--- src/rtl/fetch_sequencer.sv ---
// IF-stage fetch sequencer: drives PC stall/next_pc, runs the imem req/ack fetch, fills the IF/ID slot.
// Zero-wait memory gives 1 instr/cycle. A one-entry skid absorbs decode stalls. EX redirects flush the slot.
module fetch_sequencer #(
  parameter logic [31:0] PC_STEP   = 32'd4,
  parameter logic [31:0] NOP_INSTR = 32'h0000_0000
) (
  input  logic        clk,
  input  logic        reset_n,
  input  logic [31:0] pc_in,
  output logic        pc_stall,
  output logic [31:0] next_pc,
  output logic        imem_req,
  output logic [31:0] imem_addr,
  input  logic        imem_ack,
  input  logic [31:0] imem_rdata,
  input  logic        redirect_valid,
  input  logic [31:0] redirect_pc,
  input  logic        id_stall,
  output logic        if_valid,
  output logic [31:0] if_pc,
  output logic [31:0] if_instr
);
  typedef enum logic [1:0] {IDLE, FETCH, SKID, DRAIN} state_t;

  state_t      state;
  logic [31:0] drain_addr;
  logic [31:0] skid_pc;
  logic [31:0] skid_instr;
  logic        redirect;
  logic        unused_redirect_lsbs;

  assign redirect             = redirect_valid && (state != IDLE);
  assign unused_redirect_lsbs = ^redirect_pc[1:0];

  always_comb begin
    imem_req  = (state == FETCH) || (state == DRAIN);
    // A redirected request keeps its original address until memory answers.
    imem_addr = (state == DRAIN) ? drain_addr : pc_in;
    pc_stall  = 1'b1;
    next_pc   = pc_in;
    if (redirect) begin
      pc_stall = 1'b0;
      next_pc  = {redirect_pc[31:2], 2'b00};
    end else if ((state == FETCH) && imem_ack) begin
      pc_stall = 1'b0;
      next_pc  = pc_in + PC_STEP;
    end
  end

  always_ff @(posedge clk or negedge reset_n) begin
    if (!reset_n) begin
      state      <= IDLE;
      if_valid   <= 1'b0;
      if_pc      <= 32'd0;
      if_instr   <= NOP_INSTR;
      skid_pc    <= 32'd0;
      skid_instr <= NOP_INSTR;
      drain_addr <= 32'd0;
    end else if (redirect) begin
      if_valid   <= 1'b0;
      if_instr   <= NOP_INSTR;
      skid_pc    <= 32'd0;
      skid_instr <= NOP_INSTR;
      // An unanswered request must still be drained; its data is dropped.
      state      <= (imem_req && !imem_ack) ? DRAIN : FETCH;
      if (state == FETCH) drain_addr <= pc_in;
    end else begin
      case (state)
        IDLE: state <= FETCH;
        FETCH: begin
          if (imem_ack) begin
            if (!if_valid || !id_stall) begin
              if_valid <= 1'b1;
              if_pc    <= pc_in;
              if_instr <= imem_rdata;
            end else begin
              skid_pc    <= pc_in;
              skid_instr <= imem_rdata;
              state      <= SKID;
            end
          end else if (!id_stall) begin
            if_valid <= 1'b0;
            if_instr <= NOP_INSTR;
          end
        end
        SKID: begin
          if (!id_stall) begin
            if_pc    <= skid_pc;
            if_instr <= skid_instr;
            state    <= FETCH;
          end
        end
        DRAIN: if (imem_ack) state <= FETCH;
        default: state <= IDLE;
      endcase
    end
  end
endmodule
--- config.mk ---
export PLATFORM = asap7
export DESIGN_NAME = fetch_sequencer
export DESIGN_NICKNAME = d
export VERILOG_FILES = /design/src/rtl/fetch_sequencer.sv
export SDC_FILE = /design/constraint.sdc
export NUM_CORES = 1
export LEC_CHECK = 0
export BUFFER_PORTS_ARGS = -buffer_cell BUFx2_ASAP7_75t_R
export CORE_AREA = 1.5 1.5 17.8 18
export CORNER = BC
export DETAILED_ROUTE_END_ITERATION = 16
export DIE_AREA = 0 0 19.3 19.5
export PLACE_DENSITY_LB_ADDON = 0.1
export RECOVER_POWER = 50
export SLEW_MARGIN = 15
export SYNTH_ARGS = -nofsm -noshare
export SYNTH_HDL_FRONTEND = slang
export SYNTH_SLANG_ARGS = --single-unit
--- constraint.sdc ---
# times in ps, capacitances in fF
create_clock -name clk -period 258 [get_ports clk]
set_input_delay 38.7 -clock clk [delete_from_list [all_inputs] [get_ports clk]]
set_output_delay 38.7 -clock clk [all_outputs]
set_load 3 [all_outputs]
==> impl_metrics.yaml, run 1 <==
clock_network:
  cts_sinks: 163
  htreeDepth: 4
  cts_tree: "built"
  numCtsBuffers: 17
  clk_latency_ps: 65
  clockRootBuffer: "BUFx4"
  clkTransAtPathRegs_ps: 13
  clockBufferDepth: 2
worst_setup_path:
  arrival_ps: 255
  required_ps: 219
  cp-end-kind: "primary output"
  critPathLaunchType: "flop"
  worst-setup-path-type: "reg -> out"
  cp_max_fo: 7
routing:
  num_vias: 11300
  drt_iter0_markers: 312
  remaining_drc_errors: 0
  wl_per_cell_um: 2.12
  dr.pass1.iters: 4
  postRouteAntennaNets: 0
  wl_mm: 3.40
  vias_per_cell: 7.04
place:
  gp_congestion: 0.562
  dp_hpwl_mm: 2.39
  pre_cts_ws_ps: 2.09
  io_buffer_count: 229
  placed_cells: 1524
floorplan:
  ios: 232
  initial_core_util_pct: 54.4
  dieWidth_um: 19.3
  num_rows: 60
  core_area_um2: 263
  dieArea_um2: 376
  die_y_um: 19.5
job:
  drv_cap: 0
sta:
  fin_skew_ps: 4.95
  min_period_ps: 294
  fmax_mhz: 3400
  fin_tns_setup_ps: -1549
  postLayoutSetupSlackWorst_ps: -36.1
  slew_viol_final: 0
  rsz0062_at_grt: "yes"
  setup_viol: 64
  worst_pin_slew_ps: 209
  hold_viol: 0
  min_period_over_period_pct: 114
  relSlewSlack_pct: 34.7
synthesis:
  syn_area_um2: 143
  synthCells: 1051
  synth-seq-cells: 163
  synth_area_per_cell_um2: 0.136
  ys_warn_count: 1
  ys_seq_area_share_pct: 43.2
  ys_types: 34
final_layout:
  final_nets: 1577
  fill_cells: 1517
  drive_above_1_share_pct: 39.9
  diodes: 0
  most-common-layout-cells: "BUFx2 (263), DFFASRHQNx1 (163), TIEHIx1 (163)"
  areaGrowthSynthToFinish_pct: 25.8
  instances_no_fill: 1608
  utilization_pct: 68.4
  final_common_cell: "BUFx2"
power_and_ir_drop:
  power_leakage_nw: 91.6
  power_density_nw_per_um2: 15200
  ir_drop_v: 0.00629
  power_mw: 2.73
global_routing:
  grt_pass1_vias: 10200
  grt_use_total_pct: 10.8
  grt_start_max_net_pins: 60
  overflow: 0
  grt_pass1_wl_mm: 5.32
outcome:
  failed_checks: "negative setup slack"
  status: "finished with violations"
min_path:
  min_path_type: "in -> reg"
-- flip-flops by register name (all words and copies together), names as in the netlist --
name        cells
skid_pc        32
if_instr       32
if_valid        1
drain_addr     32
if_pc          32
state           2
skid_instr     32
-- timing repair --
action	CTS	global route
hold endpoints to repair	60	6
pin swaps	17	7
endpoints found under the setup margin	65	65
gates resized for setup	33	6
setup buffers	4	2
hold buffers	46	1
-- critical path, cell delays in order (launching register included) --
cell	delay (ps)
DFFASRHQNx1	53
AND5x2	41
BUFx6f	20
AND4x1	26
XOR2x1	18
OA21x2	18
BUFx6f	13
-- path summary, 6_finish.rpt --
kind,to,start,cells after the start,slack [ps]
hold reg to reg,if_instr[25],if_instr[25],2,48
setup / recovery,next_pc[29],state[1],6,-36
max in group asynchronous,drain_addr[24],reset_n,4,154
min in group asynchronous,skid_instr[24],reset_n,4,16
hold / removal,skid_pc[14],pc_in[14],2,4
setup reg to reg,skid_pc[9],state[1],6,9
-- kinds of logic (layout without fill, tap and decap cells) --
group	count (synthesis)	in the layout	synth area share, %
AND/OR/NAND/NOR	392	392	24.7
AO/OA/AOI/OAI	301	301	21.3
XOR/XNOR	28	28	3.26
flip-flops	163	163	43.2
other	1	163	0.0306
buffers and inverters	166	441	7.51
-- through the flow --
step / hold WS [ps] / instance area [µm²]
after floorplan: 21.8 / 150
after global placement: 42.4 / 169
after detailed placement: 42.0 / 169
after CTS: 1.75 / 180
after global routing: 0.0291 / 180
final: 3.74 / 180
-- power breakdown --
group	internal, mW	total (mW)	switching, mW
logic	0.428	0.889	0.461
clock network	0.467	0.874	0.408
registers	0.868	0.970	0.102
-- area by class of cell --
type,instances,area (µm²),share of cell area [%]
Sequential cell,163,61.8,34.3
Tie cell,163,7.13,3.96
Clock inverter,11,1.72,0.956
Timing Repair Buffer,338,27.1,15.0
Clock buffer,20,4.01,2.23
Multi-Input combinational cell,721,71.7,39.8
Tap cell,120,3.50,1.94
Inverter,72,3.16,1.76
-- synth_stat cells --
| master | number | share of area, % |
|---|---|---|
| AND2x2 | 10 | 0.61 |
| AND3x1 | 71 | 4.3 |
| AND3x4 | 1 | 0.14 |
| AND4x1 | 18 | 1.3 |
| AND4x2 | 1 | 0.081 |
| AND5x1 | 9 | 0.73 |
| AND5x2 | 2 | 0.41 |
| AO211x2 | 1 | 0.16 |
| AO21x1 | 119 | 7.3 |
| AO21x2 | 2 | 0.14 |
| AO32x1 | 1 | 0.081 |
| AOI21x1 | 3 | 0.24 |
| BUFx12f | 1 | 0.18 |
| BUFx2 | 75 | 3.8 |
| BUFx3 | 13 | 0.79 |
| BUFx6f | 5 | 0.51 |
| DFFASRHQNx1 | 163 | 43 |
| INVx1 | 72 | 2.2 |
| NAND2x1 | 138 | 8.4 |
| NOR2x1 | 130 | 7.9 |
| OA211x2 | 65 | 5.3 |
| OA21x2 | 103 | 7.3 |
| OA31x2 | 2 | 0.31 |
| OAI21x1 | 3 | 0.24 |
| OAI22x1 | 2 | 0.20 |
| OR2x2 | 8 | 0.49 |
| OR3x1 | 2 | 0.12 |
| OR4x1 | 1 | 0.071 |
| OR5x1 | 1 | 0.081 |
| TIEHIx1 | 1 | 0.031 |
| XNOR2x1 | 2 | 0.24 |
| XNOR2x2 | 4 | 0.45 |
| XOR2x1 | 10 | 1.2 |
| XOR2x2 | 12 | 1.3 |
-- routing by layer --
metal / global-route usage, % / routed length [µm] / up-vias
M1: - / - / 4188
M2: 25.8 / 1240 / 6138
M3: 20.7 / 1590 / 843
M4: 3.59 / 418 / 156
M5: 3.15 / 154 / 0
M6: 0 / 0 / 0
M7: 0 / 0 / -
Power figures use the tool's default switching activity.
==> run 2: changes to the inputs <==
--- a/config.mk
+++ b/config.mk
@@ -11,7 +11,7 @@
 export DETAILED_ROUTE_END_ITERATION = 16
 export DIE_AREA = 0 0 19.3 19.5
 export PLACE_DENSITY_LB_ADDON = 0.1
-export RECOVER_POWER = 50
+export RECOVER_POWER = 25
 export SLEW_MARGIN = 15
 export SYNTH_ARGS = -nofsm -noshare
 export SYNTH_HDL_FRONTEND = slang
==> impl_metrics.yaml, run 2 (synthesized netlist as in run 1, its figures left out) <==
sta:
  fin_skew_ps: 4.95
  postLayoutSetupSlackWorst_ps: -36.1
  hold_viol: 0
  relSlewSlack_pct: 34.7
  fmax_mhz: 3400
  worst_pin_slew_ps: 209
  fin_tns_setup_ps: -1549
  slew_viol_final: 0
  setup_viol: 64
  min_period_ps: 294
  min_period_over_period_pct: 114
  rsz0062_at_grt: "yes"
clock_network:
  cts_sinks: 163
  cts_tree: "built"
  clkTransAtPathRegs_ps: 13
  numCtsBuffers: 17
  clockRootBuffer: "BUFx4"
  clockBufferDepth: 2
  clk_latency_ps: 65
  htreeDepth: 4
final_layout:
  utilization_pct: 68.4
  areaGrowthSynthToFinish_pct: 25.8
  most-common-layout-cells: "BUFx2 (262), DFFASRHQNx1 (163), TIEHIx1 (163)"
  multi_input_area_um2: 71.7
  diodes: 0
  final-seq-area_um2: 61.8
  drive_above_1_share_pct: 39.9
  fin_area_um2: 180
  final_nets: 1577
  final_common_cell: "BUFx2"
  fill_cells: 1517
floorplan:
  initial_core_util_pct: 54.4
  ios: 232
  dieArea_um2: 376
  num_rows: 60
  dieWidth_um: 19.3
  die_y_um: 19.5
  core_area_um2: 263
worst_setup_path:
  cp_max_fo: 7
  rr_startpoint: "state[1]"
  r2r-end: "skid_pc[9]"
  critPathLaunchType: "flop"
  worst-setup-path-type: "reg -> out"
  worstSetupStartpoint: "state[1]"
  reg2regPathDepth: 6
  r2r_slack_ps: 9
  arrival_ps: 255
  required_ps: 219
  cp-end-kind: "primary output"
  worstSetupEndpoint: "next_pc[29]"
place:
  dp_hpwl_mm: 2.39
  gp_congestion: 0.562
  io_buffer_count: 229
  postPlaceCellArea_um2: 169
power_and_ir_drop:
  pwr-share-seq_pct: 35.5
  ir_drop_v: 0.00629
  comb_power_share_pct: 32.5
  switching_share_pct: 35.5
  power_leakage_nw: 91.6
  p_switching_mw: 0.971
  power_density_nw_per_um2: 15200
  pwr-share-clk_pct: 32.0
  intPower_mw: 1.76
routing:
  route.m3.wl_mm: 1.59
  vias_per_cell: 7.04
  wl_per_cell_um: 2.12
  drt_iter0_markers: 312
  wl_m2_mm: 1.24
  dr.pass1.iters: 4
  num_vias: 11300
  postRouteAntennaNets: 0
  wl_mm: 3.40
  remaining_drc_errors: 0
  top_layer: "M5"
  wl_m4_um: 418
min_path:
  hold_depth: 2
  min_path_type: "in -> reg"
global_routing:
  overflow: 0
  grt_pass1_vias: 10200
  grt_pass1_wl_mm: 5.32
  grt_use_total_pct: 10.8
  grt_start_max_net_pins: 60
outcome:
  failed_checks: "negative setup slack"
  status: "finished with violations"
job:
  drv_cap: 0
## run 2: cell count changes in the layout (fill, tap and decap cells not counted)
cell   change
BUFx2      -1
BUFx3      +1
## run 2: layout make-up
cell class | count | share of cell area (%)
Clock buffer | 20 | 2.23
Clock inverter | 11 | 0.955
Inverter | 72 | 1.76
Multi-Input combinational cell | 721 | 39.8
Sequential cell | 163 | 34.3
Tap cell | 120 | 1.94
Tie cell | 163 | 3.96
Timing Repair Buffer | 338 | 15.0
## run 2: power by group through the flow
stage	logic, mW	registers (mW)	clock network (mW)
floorplan	0.609	0.974	0
global placement	0.859	0.983	0
CTS	0.894	0.970	0.880
global route	0.932	0.977	0.911
detailed placement	0.864	0.984	0
finish	0.889	0.970	0.874
## run 2: per-layer routing
layer / global-route usage [%] / vias up
M7: 0 / -
M6: 0 / 0
M5: 3.15 / 0
M4: 3.59 / 156
M3: 20.7 / 843
M2: 25.8 / 6139
M1: - / 4188
## run 2: metrics by stage
| step | power [mW] | hold slack (ps) | instances | worst slack [ps] |
|---|---|---|---|---|
| after floorplan | 1.58 | 21.8 | 1213 | 23.5 |
| after global placement | 1.84 | 42.4 | 1524 | 2.61 |
| after detailed placement | 1.85 | 42.0 | 1524 | 2.09 |
| after CTS | 2.74 | 1.75 | 1605 | -34.2 |
| after global routing | 2.82 | 0.0291 | 1608 | -44.5 |
| final | 2.73 | 3.74 | 1608 | -36.1 |
## run 2: how the worst min path moves through the flow
stage | startpoint | to
finish | pc_in[14] | skid_pc[14]
global route | pc_in[14] | skid_pc[14]
CTS | pc_in[14] | skid_pc[14]
detailed placement | reset_n | skid_instr[24]
global placement | reset_n | skid_instr[24]
floorplan | reset_n | drain_addr[0]
## run 2: worst max-delay path, stage by stage, from the launching register on
cell and delay, ps:
DFFASRHQNx1 53, AND5x2 41, BUFx6f 20, AND4x1 26, XOR2x1 18, OA21x2 18, BUFx6f 13
## run 2: repair_timing
item	4_1_cts	5_1_grt
hold buffers	46	1
hold endpoints to repair	60	6
cloned	0	0
pin swaps	17	7
setup buffers	4	2
gates resized for setup	33	6
setup endpoints to repair	65	65
==> run 3: changes to the inputs <==
==> constraint.sdc (replaced) <==
# times in ps, capacitances in fF
create_clock -name clk -period 382 [get_ports clk]
set_input_delay 57.3 -clock clk [delete_from_list [all_inputs] [get_ports clk]]
set_output_delay 57.3 -clock clk [all_outputs]
set_load 3 [all_outputs]
==> impl_metrics.yaml, run 3 (synthesized netlist as in run 1, its figures left out) <==
sta:
  hold_viol: 0
  min_period_ps: 368
  fmax_mhz: 2720
  slew_viol_final: 0
  relSlewSlack_pct: 41.5
  fin_tns_setup_ps: 0
  fin_skew_ps: 7.06
  holdWs_ps: 8.96
  worst_pin_slew_ps: 187
  rsz0062_at_grt: "no"
  min_period_over_period_pct: 96.4
  postLayoutSetupSlackWorst_ps: 13.9
  setup_viol: 0
global_routing:
  grt_use_total_pct: 10.3
  grt_pass1_vias: 9481
  grt_pass1_wl_mm: 5.08
  overflow: 0
  grt_start_max_net_pins: 75
routing:
  wl_mm: 3.29
  dr.pass1.iters: 4
  wl_m4_um: 386
  drt_iter0_markers: 246
  wl_m2_mm: 1.23
  vias_per_cell: 7.12
  postRouteAntennaNets: 0
  wl_per_cell_um: 2.16
  remaining_drc_errors: 0
  num_vias: 10800
  route.m3.wl_mm: 1.50
worst_setup_path:
  cp_slowest_cell: "DFFASRHQNx1"
  crit_chain: "OR2x2 -> BUFx6f -> NOR2x1 -> AO21x1 -> BUFx2"
  cp-end-kind: "primary output"
  worstSetupStartpoint: "state[1]"
  required_ps: 325
  cp_top_family: "flip-flops"
  critPathLaunchType: "flop"
  rr_startpoint: "state[1]"
  worst-setup-path-type: "reg -> out"
  cpPeakStageDelay_ps: 79
  crit_buf_inv: 2
  arrival_ps: 311
  cp_max_fo: 39
power_and_ir_drop:
  comb_power_share_pct: 31.4
  power_leakage_nw: 83.9
  pwr-share-seq_pct: 36.1
  power_density_nw_per_um2: 10600
  ir_drop_v: 0.00435
  switching_share_pct: 36.2
  p_switching_mw: 0.658
  power_mw: 1.82
  pwr-share-clk_pct: 32.5
  intPower_mw: 1.16
final_layout:
  instances_no_fill: 1521
  fill_cells: 1544
  utilization_pct: 65.1
  final_nets: 1489
  final_common_cell: "BUFx2"
  diodes: 0
  drive_above_1_share_pct: 35.5
  areaGrowthSynthToFinish_pct: 19.7
  most-common-layout-cells: "BUFx2 (232), DFFASRHQNx1 (163), TIEHIx1 (163)"
  fin_area_um2: 171
clock_network:
  clockRootBuffer: "BUFx4"
  htreeDepth: 4
  numCtsBuffers: 17
  clkTransAtPathRegs_ps: 14
  cts_setup_buffers: 0
  cts_sinks: 163
  clockBufferDepth: 2
  clk_latency_ps: 65
  cts_tree: "built"
floorplan:
  dieArea_um2: 376
  dieWidth_um: 19.3
  initial_core_util_pct: 54.4
  die_y_um: 19.5
  core_area_um2: 263
  num_rows: 60
  ios: 232
min_path:
  hold_start: "pc_in[1]"
  min_path_type: "in -> reg"
place:
  placed_cells: 1488
  pre_cts_ws_ps: 70.5
  gp_congestion: 0.554
  postPlaceCellArea_um2: 165
  io_buffer_count: 229
  dp_hpwl_mm: 2.29
outcome:
  status: "finished, final reports clean"
job:
  drv_cap: 0
run 3: cell count changes in the layout (fill, tap and decap cells not counted), moves of 2 or more:
cell and delta:
AND3x1 +3, NAND2x1 +2, AND5x1 +3, BUFx2 -30
BUFx4f -2, AND5x2 -3, BUFx3 -42, BUFx6f -14
AND3x4 -2
run 3: power by group through the flow:
stage	sequential (mW)	clock, mW	combinational [mW]
floorplan	0.658	0	0.411
global placement	0.665	0	0.569
detailed placement	0.666	0	0.571
CTS	0.656	0.595	0.573
global route	0.660	0.616	0.598
finish	0.655	0.591	0.570
run 3: routing by layer:
| layer | GRT usage, % | share of wire (%) | vias to the layer above |
|---|---|---|---|
| M7 | 0 | 0 | - |
| M6 | 0 | 0.21 | 4 |
| M5 | 3.36 | 5.1 | 6 |
| M4 | 3.57 | 12 | 157 |
| M3 | 18.9 | 46 | 766 |
| M2 | 25.2 | 37 | 5889 |
| M1 | - | - | 4012 |
run 3: final cells by class:
cell class	count	area, µm²	area share [%]
multi-input combinational	722	70.8	41.3
inverter	72	3.16	1.85
tie	163	7.13	4.16
clock inverter	13	2.38	1.39
tap	120	3.50	2.04
sequential	163	61.8	36.1
timing repair buffer	249	18.7	10.9
clock buffer	19	3.78	2.20
run 3: what timing repair did:
item                                    CTS  global route
hold buffers                              0             0
endpoints found under the setup margin    0             3
gates resized for setup                   0             1
run 3: path summary, 6_finish.rpt:
path | end | slack, ps | cells past startpoint
worst max-delay path | imem_addr[30] | 14 | 5
worst min-delay path | drain_addr[1] | 9 | 2
worst max register to register | if_instr[3] | 69 | 5
worst min register to register | if_pc[8] | 48 | 2
max in group asynchronous | if_pc[14] | 221 | 2
min in group asynchronous | if_instr[23] | 13 | 1
